### src/rtl/noc_types_pkg.sv
// Shared NoC types: flit format, arbiter FSM states and port count.
package noc_types;

    localparam int unsigned NOC_PORTS      = 5;
    localparam int unsigned FLIT_PAYLOAD_W = 32;

    typedef enum logic [1:0] {
        FLIT_HEADER = 2'b00,
        FLIT_DATA   = 2'b01,
        FLIT_TAIL   = 2'b10,
        FLIT_RSVD   = 2'b11
    } e_flit_type;

    typedef struct packed {
        e_flit_type                flit_type;
        logic [FLIT_PAYLOAD_W-1:0] payload;
    } flit_t;

    typedef enum logic {ARB_IDLE, ARB_LOCKED} e_arb_state;

endpackage

### src/rtl/noc_rr_pick.sv
// Combinational round-robin picker: first request at or after ptr, wrapping modulo N.
module noc_rr_pick #(
    parameter int unsigned N = 5,
    parameter int unsigned W = $clog2(N)
) (
    input  logic [N-1:0] req,
    input  logic [W-1:0] ptr,
    output logic [N-1:0] gnt,
    output logic [W-1:0] idx,
    output logic         any
);

    always_comb begin
        int unsigned k;
        gnt = '0;
        idx = '0;
        any = 1'b0;
        k   = 0;
        for (int unsigned off = 0; off < N; off++) begin
            // ptr < N, so a single subtraction wraps correctly for any N
            k = 32'(ptr) + off;
            if (k >= N) k = k - N;
            if (!any && req[k]) begin
                any    = 1'b1;
                gnt[k] = 1'b1;
                idx    = W'(k);
            end
        end
    end

endmodule

### src/rtl/noc_out_arbiter.sv
// Per-output-port wormhole arbiter with a registered one-entry output stage.
// Optional protocol checker (proto_err) enabled by defining NOC_ARB_PROTO_CHK_EN.
module noc_out_arbiter
    import noc_types::*;
#(
    parameter int unsigned N_IN = NOC_PORTS,
    parameter int unsigned RR_W = $clog2(N_IN)
) (
    input  logic                clk,
    input  logic                rst_n,
    input  logic [N_IN-1:0]     in_valid,
    input  flit_t [N_IN-1:0]    in_flit,
    output logic [N_IN-1:0]     in_ready,
    output logic                out_valid,
    output flit_t               out_flit,
    input  logic                out_ready,
    output logic [RR_W-1:0]     grant_idx,
    output logic                locked
`ifdef NOC_ARB_PROTO_CHK_EN
    ,
    output logic                proto_err
`endif
);

    e_arb_state      state, state_nxt;
    logic [RR_W-1:0] rr_ptr, rr_ptr_nxt, grant_nxt;
    logic [N_IN-1:0] hdr_req, pick_gnt;
    logic [RR_W-1:0] pick_idx, sel_idx;
    logic            pick_any, slot_free, acc;
    flit_t           acc_flit;

    always_comb begin
        hdr_req = '0;
        for (int unsigned i = 0; i < N_IN; i++)
            hdr_req[i] = in_valid[i] && (in_flit[i].flit_type == FLIT_HEADER);
    end

    noc_rr_pick #(
        .N (N_IN),
        .W (RR_W)
    ) u_pick (
        .req (hdr_req),
        .ptr (rr_ptr),
        .gnt (pick_gnt),
        .idx (pick_idx),
        .any (pick_any)
    );

    assign slot_free = !out_valid || out_ready;

    always_comb begin
        in_ready   = '0;
        state_nxt  = state;
        rr_ptr_nxt = rr_ptr;
        grant_nxt  = grant_idx;
        sel_idx    = grant_idx;
        case (state)
            ARB_IDLE: begin
                sel_idx = pick_idx;
                if (pick_any && slot_free) in_ready = pick_gnt;
            end
            ARB_LOCKED: in_ready[grant_idx] = slot_free;
        endcase

        acc_flit = in_flit[sel_idx];
        acc      = |(in_valid & in_ready);

        if (acc) begin
            if (state == ARB_IDLE) begin
                state_nxt = ARB_LOCKED;
                grant_nxt = pick_idx;
            end else if (acc_flit.flit_type == FLIT_TAIL) begin
                state_nxt  = ARB_IDLE;
                rr_ptr_nxt = (grant_idx == RR_W'(N_IN - 1)) ? '0 : grant_idx + RR_W'(1);
            end
        end
    end

    always_ff @(posedge clk) begin
        if (!rst_n) begin
            state     <= ARB_IDLE;
            rr_ptr    <= '0;
            grant_idx <= '0;
            out_valid <= 1'b0;
            out_flit  <= '0;
        end else begin
            state     <= state_nxt;
            rr_ptr    <= rr_ptr_nxt;
            grant_idx <= grant_nxt;
            if (acc) begin
                out_flit  <= acc_flit;
                out_valid <= 1'b1;
            end else if (out_ready) begin
                out_valid <= 1'b0;
            end
        end
    end

    assign locked = (state == ARB_LOCKED);

`ifdef NOC_ARB_PROTO_CHK_EN
    logic idle_bad, locked_bad;

    always_comb begin
        idle_bad   = (state == ARB_IDLE) && |(in_valid & ~hdr_req);
        locked_bad = (state == ARB_LOCKED) && acc &&
                     ((acc_flit.flit_type == FLIT_HEADER) || (acc_flit.flit_type == FLIT_RSVD));
    end

    always_ff @(posedge clk) begin
        if (!rst_n)                      proto_err <= 1'b0;
        else if (idle_bad || locked_bad) proto_err <= 1'b1;
    end
`endif

endmodule

### config.mk
export PLATFORM = asap7
export DESIGN_NAME = noc_out_arbiter
export DESIGN_NICKNAME = d
export VERILOG_FILES = /design/src/rtl/noc_types_pkg.sv /design/src/rtl/noc_rr_pick.sv /design/src/rtl/noc_out_arbiter.sv
export SDC_FILE = /design/constraint.sdc
export NUM_CORES = 1
export LEC_CHECK = 0
export BUFFER_PORTS_ARGS = -buffer_cell BUFx4_ASAP7_75t_R
export CAP_MARGIN = 20
export CORE_MARGIN = 1.2
export CORE_UTILIZATION = 37
export CORNER = WC
export CTS_CLUSTER_DIAMETER = 25
export DETAILED_ROUTE_END_ITERATION = 16
export PLACE_DENSITY = 0.67
export SLEW_MARGIN = 15
export SYNTH_ARGS = -nofsm -noshare
export SYNTH_HDL_FRONTEND = slang
export SYNTH_HIERARCHICAL = 1
export SYNTH_MINIMUM_KEEP_SIZE = 0
export SYNTH_SLANG_ARGS = --single-unit
### constraint.sdc
# times in ps, capacitances in fF
create_clock -name clk -period 932 [get_ports clk]
set_input_delay 186.4 -clock clk [delete_from_list [all_inputs] [get_ports clk]]
set_output_delay 186.4 -clock clk [all_outputs]
set_load 2 [all_outputs]
==> flow_summary.toml, run 1 <==
[worst_setup_path]
crit_type = "primary input to output port"
crit_path_max_incr_delay_ps = 69
rr_worst_depth = 16
rr_endpoint = "rr_ptr[1]"
worstPathCellList = "BUFx4 -> INVx11 -> AND3x4 -> BUFx3 -> AO21x1 -> AO221x1 -> OR3x2 -> AND2x4 -> AO32x1 -> AO21x1 -> OR3x1 -> AO32x1 -> BUFx4"
worst_path_max_delay_cell = "OR3x2"
cp_max_fo = 4
cp_top_family = "compound AO/OA/AOI/OAI gates"
startpoint_type = "primary input"
r2r-start = "rr_ptr[1]"
cp_num_cells = 13
worstSetupStartpoint = "in_flit[135]"
cp-end-kind = "output port"
endpoint = "in_ready[1]"
worst-path-buf-inv = 4
required_ps = 746
ff2ff_setup_slack_ps = 54
arrival_ps = 736

[clock_tree]
cts.htree.levels = 2
cts_tree = "built"
cts-buffers-inserted = 5
max-clock-path-buffers = 2
insertion_delay_ps = 81
clk_pin_slew_ps = 35
cts-root-buf = "BUFx4"
cts_hold_buf = 0
cts_num_sinks = 42

[run_status]
outcome = "complete, no violations"

[floorplanning]
start_util_pct = 38.3
core_area_um2 = 179
chipHeight_um = 16.0
pin_count = 222
num_rows = 49
die_x_um = 16.0
die-area_um2 = 257

[timing]
worstMarginPinSlew_ps = 222
final.period_utilization_pct = 99.0
relSlewSlack_pct = 30.5
setup_viol_count_final = 0
rsz0062_at_grt = "no"
drv_slew = 0
fin_crit_ps = 923
max_freq_mhz = 1080
finClkSkew_ps = 4.91
finalHoldViolCount = 0

[synth]
synth_ff_type = "DFFHQNx1"
synthDistinctLibCells = 38
synthCells = 638
syn_area_um2 = 68.6
synth_warnings = 33
async_reset_ff_share_pct = 0
syn_nets = 816
yosysSeqAreaShare_pct = 17.8
ys_seq_elements = 42
synth_area_per_cell_um2 = 0.108

[layout]
fillCellCount = 961
diodes = 0
finalInstanceArea_um2 = 92.5
multi_input_comb_area_um2 = 45.7
drive_gt1_share_pct = 60.6
seq_area_um2 = 12.2
fin_nets = 1005
area_growth_pct = 34.8

[detailed_routing]
drt_iter0_drc = 206
antenna_left = 0
drc = 0
wl_per_cell_um = 2.44
routed_wl_um = 2250
route.m3.wl_um = 967
num_vias = 7122
wl_m2_um = 863
wl_m4_um = 315
detail_route.first_pass.iterations = 4
viasPerCell = 7.70

[place]
gp_routability_congestion = 0.560
place_hpwl_um = 1770
port_buffers = 221
place_area_um2 = 91.6

[min_path]
worstHoldPathType = "flop to flop"

[power]
p_leak_nw = 1400
peakVddDrop_mv = 1.16
power_w = 0.000329
p_per_area_mw_per_mm2 = 3550

[global_routing]
grt-ovfl-total = 0
grt_use_total_pct = 10.1
grt_pass1_vias = 6367
grt_max_degree = 43
grt_pass1_wl_um = 3440

[run]
maxCapViolCount = 0
power by group:
group | internal, W | total [W] | switching [W]
Clock | 0.00000949 | 0.0000231 | 0.0000136
Sequential | 0.0000703 | 0.0000793 | 0.00000890
Combinational | 0.000130 | 0.000226 | 0.0000948
flip-flops by register name, indices dropped and copies added, names as in the netlist:
| name | flops |
|---|---|
| out_valid | 1 |
| grant_idx | 3 |
| rr_ptr | 3 |
| out_flit | 34 |
| locked | 1 |
cells by family after synthesis:
family / Yosys count / share of synthesized area, %
buffers and inverters: 164 / 16.6
AND/OR/NAND/NOR: 249 / 32.5
XOR/XNOR: 4 / 0.935
AO/OA/AOI/OAI: 178 / 31.9
flip-flops: 42 / 17.8
adder cells (fa/ha/maj): 1 / 0.191
synth_stat cells, types with 2 or more instances:
cell | instances | area, µm²
NAND2x1 | 10 | 0.875
INVx1 | 60 | 2.62
NOR2x1 | 10 | 0.875
AND3x2 | 2 | 0.204
AO32x1 | 45 | 5.25
OR4x1 | 3 | 0.306
XNOR2x2 | 2 | 0.321
OAI21x1 | 2 | 0.233
OA21x2 | 6 | 0.612
OR3x1 | 75 | 6.56
AO222x2 | 3 | 0.525
AND2x2 | 114 | 9.97
DFFHQNx1 | 42 | 12.2
OA22x2 | 2 | 0.292
BUFx2 | 51 | 3.72
OR5x1 | 3 | 0.350
XOR2x2 | 2 | 0.321
BUFx3 | 41 | 3.59
INVx2 | 2 | 0.117
AO21x1 | 21 | 1.84
AND3x1 | 17 | 1.49
AND4x1 | 6 | 0.612
AO22x1 | 2 | 0.262
OA211x2 | 46 | 5.37
AOI21x1 | 6 | 0.700
OR2x2 | 6 | 0.525
AOI22x1 | 2 | 0.292
BUFx6f | 8 | 1.17
AO221x1 | 38 | 5.54
AOI211x1 | 3 | 0.525
worst min-delay path by stage:
stage	start	to	slack [ps]	depth (start not counted)
2_1_floorplan	out_flit[32]	out_flit[32]	82	1
3_3_place_gp	out_flit[32]	out_flit[32]	86	1
3_5_place_dp	out_flit[32]	out_flit[32]	91	1
4_1_cts	out_flit[32]	out_flit[32]	92	1
5_1_grt	out_flit[32]	out_flit[32]	98	1
6_report	out_flit[32]	out_flit[32]	92	1
metal layers:
layer / global-route usage (%) / vias to the layer above
M1: - / 2662
M7: 0 / -
M6: 0 / 0
M3: 18.4 / 671
M2: 24.3 / 3676
M5: 2.77 / 2
M4: 3.84 / 111
cells in the final DEF, fill, tap and decap left out, drive strengths merged:
| master | n |
|---|---|
| INV | 64 |
| AND2 | 114 |
| AOI221 | 1 |
| XNOR2 | 2 |
| AO221 | 38 |
| XOR2 | 2 |
| OAI21 | 2 |
| AOI211 | 3 |
| OA22 | 2 |
| AO21 | 21 |
| AO22 | 2 |
| BUF | 289 |
| OA221 | 1 |
| OR4 | 3 |
| OR2 | 6 |
| AO222 | 3 |
| OR3 | 76 |
| AOI21 | 6 |
| OA211 | 46 |
| OA21 | 6 |
| NOR3 | 2 |
| AOI22 | 2 |
| NAND2 | 10 |
| AND3 | 19 |
| MAJ | 1 |
| NOR2 | 10 |
| AND4 | 6 |
| OR5 | 3 |
| AO32 | 45 |
| DFFHQN | 42 |
what timing repair did:
action	CTS	global route
resized for setup	0	7
setup buffers	0	0
endpoints found under the hold margin	0	0
endpoints found under the setup margin	0	2
stage by stage:
stage / hold slack [ps] / utilization (%) / TNS (ps) / instances / setup slack (ps)
CTS: 92.1 / 51.5 / 0 / 925 / 3.68
finish: 91.8 / 51.6 / 0 / 925 / 9.27
global route: 98.0 / 51.6 / 0 / 925 / 1.19
detailed placement: 90.8 / 51.1 / -965 / 918 / -37.6
global placement: 86.1 / 51.1 / -468 / 918 / -22.1
floorplan: 82.5 / - / -935 / 638 / -36.3
layout make-up:
class                   count  share of cell area [%]
multi-input cells         432                    49.4
repair buffers            283                    30.1
flip-flops and latches     42                    13.2
inverters                  63                    3.36
well taps                  98                    3.09
clock buffers               6                   0.678
clock inverters             1                  0.0788
Note: power is estimated with default switching activity, not from simulation.
==> run 2: changes to the inputs <==
--- a/config.mk
+++ b/config.mk
@@ -7,6 +7,7 @@
 export LEC_CHECK = 0
 export BUFFER_PORTS_ARGS = -buffer_cell BUFx4_ASAP7_75t_R
 export CAP_MARGIN = 20
+export CORE_ASPECT_RATIO = 1.1
 export CORE_MARGIN = 1.2
 export CORE_UTILIZATION = 37
 export CORNER = WC
==> run 2 against run 1 <==
Sequential cell count stayed put. Routed wire length is the same. Setup slack gained 6.2 ps. Register-to-register slack gained 5 ps. Final cell count is 0.43% higher. Clock skew increased by 2.2 ps. Critical path type unchanged.
==> flow_summary.toml, run 2 (synthesis gave the netlist of run 1 again) <==
[detailed_routing]
wl_m4_um = 257
wl_m2_um = 760
drc = 0
route.m3.wl_um = 1050
num_vias = 6994
routed_wl_um = 2250
detail_route.first_pass.iterations = 4
antenna_left = 0
drt_iter0_drc = 179
wl_per_cell_um = 2.43
viasPerCell = 7.53

[layout]
largest_reg_flops = 34
largest-register = "out_flit"
drive_gt1_share_pct = 60.4
area_growth_pct = 34.8
final_cell_mix = "226 x BUFx4, 114 x AND2x2, 75 x OR3x1"
diodes = 0
mostFrequentLayoutCell = "BUFx4"
reg_top3 = "out_flit x34, grant_idx x3, rr_ptr x3"
fin_nets = 1002

[power]
p_leak_nw = 1390
comb_power_share_pct = 68.8
power.internal_w = 0.000209
p_per_area_mw_per_mm2 = 3560
power_frac_seq_pct = 24.1
p_switching_w = 0.000118
swShare_pct = 36.0
clockPowerShare_pct = 7.2
peakVddDrop_mv = 1.13

[worst_setup_path]
cp_top_family = "simple AND/OR/NAND/NOR gates"
worst-path-buf-inv = 4
worstSetupStartpoint = "in_flit[135]"
arrival_ps = 730
required_ps = 746
crit_type = "primary input to output port"
ff2ff_setup_slack_ps = 59
r2r-start = "rr_ptr[1]"
crit_path_max_incr_delay_ps = 67
worst_path_max_delay_cell = "OR3x2"
worstPathCellList = "BUFx4 -> INVx11 -> AND3x4 -> BUFx2 -> AND2x2 -> AO221x1 -> OR3x2 -> AND2x2 -> AO32x1 -> AO21x1 -> OR3x1 -> AO32x1 -> BUFx4"
startpoint_type = "primary input"
cp_max_fo = 3
cp-end-kind = "output port"

[global_routing]
grt_use_total_pct = 10.2
grt-ovfl-total = 0
grt_pass1_vias = 6654
grt_pass1_wl_um = 3380
grt_max_degree = 43

[floorplanning]
num_rows = 52
pin_count = 222
core_area_um2 = 181
die_x_um = 15.4
start_util_pct = 37.9
die-area_um2 = 257
chipHeight_um = 16.7

[clock_tree]
cts-buffers-inserted = 5
max-clock-path-buffers = 2
cts_tree = "built"
cts_num_sinks = 42
clk_pin_slew_ps = 38
cts_hold_buf = 0
insertion_delay_ps = 84
cts.htree.levels = 2
cts-root-buf = "BUFx4"

[run_status]
outcome = "complete, no violations"

[min_path]
worstHoldPathType = "flop to flop"
hold_start = "out_flit[32]"

[timing]
max_freq_mhz = 1090
drv_slew = 0
rsz0062_at_grt = "no"
fin_setup_tns_ps = 0
finalHoldViolCount = 0
relSlewSlack_pct = 33.7
fin_crit_ps = 917
finClkSkew_ps = 7.16
final.period_utilization_pct = 98.3
setup_viol_count_final = 0
worstMarginPinSlew_ps = 212
layout_setup_ws_ps = 15.5

[place]
gp_routability_congestion = 0.583
place_ws_ps = -26.5
port_buffers = 221
place_hpwl_um = 1760

[run]
maxCapViolCount = 0
run 2: metal layers:
layer / up-vias / global-route usage [%]
M6: 4 / 0
M1: 2657 / -
M3: 565 / 20.7
M7: - / 0
M2: 3596 / 21.5
M4: 168 / 2.76
M5: 4 / 4.64
run 2: final cells by class:
class / instances / area, µm²
clock buffers: 5 / 0.510
clock inverters: 3 / 0.248
fillers: 998 / 88.7
inverters: 63 / 3.09
multi-input cells: 432 / 45.7
flip-flops and latches: 42 / 12.2
well taps: 104 / 3.03
repair buffers: 280 / 27.7
run 2: final timing paths:
path              cells past startpoint           end
setup / recovery                     13   in_ready[1]
setup reg to reg                     16     rr_ptr[2]
hold reg to reg                       1  out_flit[32]
hold / removal                        1  out_flit[32]
run 2: what timing repair did:
action | in CTS | in global routing
resized for setup | 1 | 4
endpoints found under the setup margin | 1 | 5
setup buffers | 0 | 1
pin swaps | 0 | 1
run 2: through the flow:
step	hold WS, ps	std cells	utilization (%)	power, W	instance area, µm²
floorplan	82.5	638	-	0.000264	69.6
global placement	86.6	920	50.5	0.000305	91.5
detailed placement	85.5	920	50.5	0.000306	91.5
CTS	86.6	928	51.0	0.000330	92.3
global route	91.3	929	51.0	0.000341	92.5
finish	86.9	929	51.0	0.000329	92.5
run 2: power by group through the flow:
stage | clock network (W) | logic [W] | registers [W]
floorplan | 0 | 0.000187 | 0.0000767
global placement | 0 | 0.000224 | 0.0000813
detailed placement | 0 | 0.000225 | 0.0000813
CTS | 0.0000241 | 0.000226 | 0.0000792
global route | 0.0000252 | 0.000236 | 0.0000801
finish | 0.0000235 | 0.000226 | 0.0000792
==> run 3: changes to the inputs <==
--- a/config.mk
+++ b/config.mk
@@ -13,10 +13,8 @@
 export CORNER = WC
 export CTS_CLUSTER_DIAMETER = 25
 export DETAILED_ROUTE_END_ITERATION = 16
-export PLACE_DENSITY = 0.67
+export PLACE_DENSITY = 0.66
 export SLEW_MARGIN = 15
 export SYNTH_ARGS = -nofsm -noshare
 export SYNTH_HDL_FRONTEND = slang
-export SYNTH_HIERARCHICAL = 1
-export SYNTH_MINIMUM_KEEP_SIZE = 0
 export SYNTH_SLANG_ARGS = --single-unit
==> run 3 against run 2 <==
Area after synthesis increased by 5.0%. Combinational power down 15%. Die area up 4.3%. Utilization shrank 1.5 points. Power down 13%. First-iteration DRC count increased by 42%. Setup slack got worse by 1.4 ps. Final cell count fell by 0.22%. Non-clock buffer count fell by 31. Sequential cell count did not move. Register-to-register slack got worse by 11 ps. Global-route usage fell by 0.63 points. Largest cell class unchanged.
==> flow_summary.toml, run 3 <==
[synth]
synthDistinctLibCells = 42
syn_area_um2 = 72.1
synth_top_cell_by_area = "DFFHQNx1"
syn_nets = 832
synth_top_area_share_pct = 17.0
synthCells = 654
synth_area_per_cell_um2 = 0.110
synth_commonest_cells = "82 x INVx1, 81 x BUFx2, 81 x OA211x2"
synth_warnings = 1
synth_ff_type = "DFFHQNx1"
synth_most_common_cell = "INVx1"
yosysSeqAreaShare_pct = 17.0
async_reset_ff_share_pct = 0
ys_seq_elements = 42
synth_area_leaders = "DFFHQNx1 17%, OA211x2 13%, AOI21x1 11%"

[clock_tree]
cts_num_sinks = 42
max-clock-path-buffers = 2
cts.htree.levels = 2
clk_pin_slew_ps = 41
insertion_delay_ps = 84
cts-root-buf = "BUFx4"
cts-buffers-inserted = 5
cts_tree = "built"
cts_hold_buf = 0

[detailed_routing]
detail_route.first_pass.iterations = 4
wl_m2_um = 666
drt_iter0_drc = 255
antenna_left = 0
routed_wl_um = 2160
route.m3.wl_um = 1000
wl_per_cell_um = 2.33
viasPerCell = 7.35
num_vias = 6817
drc = 0
wl_m4_um = 307

[layout]
multi_input_comb_area_um2 = 48.9
mostFrequentLayoutCell = "BUFx4"
fillCellCount = 1054
seq_area_um2 = 12.3
drive_gt1_share_pct = 53.8
final_cell_mix = "226 x BUFx4, 82 x INVx1, 81 x OA211x2"
diodes = 0
largest_reg_flops = 34
final_cells = 927
fin_nets = 998
fin_util_pct = 49.5
largest-register = "out_flit"
reg_top3 = "out_flit x34, grant_idx x3, rr_ptr x3"
area_growth_pct = 30.1

[floorplanning]
start_util_pct = 38.1
pin_count = 222
core_area_um2 = 189
num_rows = 53
chipHeight_um = 17.0
die_x_um = 15.7
die-area_um2 = 268

[place]
gp_routability_congestion = 0.594
port_buffers = 221
dp_cells = 917
place_hpwl_um = 1820

[timing]
drv_slew = 0
rsz0062_at_grt = "no"
fin_setup_tns_ps = 0
finalHoldViolCount = 0
worstMarginPinSlew_ps = 150
fin_crit_ps = 918
setup_viol_count_final = 0
finalHoldWorstSlack_ps = 87.0
finClkSkew_ps = 7.01
max_freq_mhz = 1090
final.period_utilization_pct = 98.5
relSlewSlack_pct = 53.3

[power]
power_w = 0.000286
peakVddDrop_mv = 1.20
p_leak_nw = 1320
p_per_area_mw_per_mm2 = 3050

[worst_setup_path]
required_ps = 746
startpoint_type = "flop"
crit_type = "flop to output port"
arrival_ps = 732
cp_max_fo = 12
cp-end-kind = "output port"

[min_path]
worstHoldPathType = "flop to flop"

[global_routing]
grt-ovfl-total = 0
grt_use_total_pct = 9.57
grt_max_degree = 44
grt_pass1_wl_um = 3300
grt_pass1_vias = 6734

[run]
maxCapViolCount = 0

[run_status]
outcome = "complete, no violations"
==> run 3: worst max-delay path: stages (launching register included) <==
cell and delay, ps:
DFFHQNx1 104, BUFx4f 52, XNOR2x1 51, AND3x1 37, OR4x1 80, AO32x1 61
OR5x1 67, OA211x2 61, OA31x2 51, OR2x2 37, BUFx4 41
==> run 3: path summary, 6_finish.rpt <==
kind / from / to / slack [ps] / depth (start not counted)
worst max-delay path: rr_ptr[0] / in_ready[1] / 14 / 10
worst min-delay path: out_flit[32] / out_flit[32] / 87 / 1
worst max register to register: rr_ptr[1] / grant_idx[0] / 47 / 13
worst min register to register: out_flit[32] / out_flit[32] / 87 / 1
==> run 3: what timing repair did <==
action	4_1_cts	5_1_grt
cloned	0	0
endpoints found under the setup margin	3	4
setup buffers	0	2
gates resized for setup	2	2
hold endpoints to repair	0	0
==> run 3: layer usage <==
layer,up-vias,GRT usage [%],share of wire [%]
M2,3415,18.3,31
M3,581,19.1,46
M7,-,0,0
M5,2,4.40,8.5
M4,165,5.03,14
M1,2652,-,-
M6,2,0,0
==> run 3: kinds of logic after synthesis <==
group	after synthesis	share of synthesized area [%]
flops	42	17.0
simple gates	184	23.7
buf+inv	173	15.2
fa+ha+maj	1	0.182
xor+xnor	6	1.36
compound gates	248	42.5
==> run 3: power by group <==
group | switching, W | internal [W] | total (W)
sequential | 0.00000493 | 0.0000621 | 0.0000672
clock | 0.0000147 | 0.0000121 | 0.0000269
combinational | 0.0000945 | 0.0000966 | 0.000192
total | 0.000114 | 0.000171 | 0.000286
==> run 3: layout make-up <==
type / instances / area share [%]
Multi-Input combinational cell: 439 / 52.1
Sequential cell: 42 / 13.1
Clock inverter: 2 / 0.202
Tap cell: 106 / 3.30
Inverter: 83 / 3.92
Clock buffer: 6 / 0.762
Timing Repair Buffer: 249 / 26.6
==> run 3: through the flow <==
step                instance area, µm²  setup WS (ps)
finish                            93.7           14.0
global placement                  92.6          -4.94
floorplan                         72.1           34.7
detailed placement                92.6          -11.7
CTS                               93.5           10.6
global route                      93.7          0.581
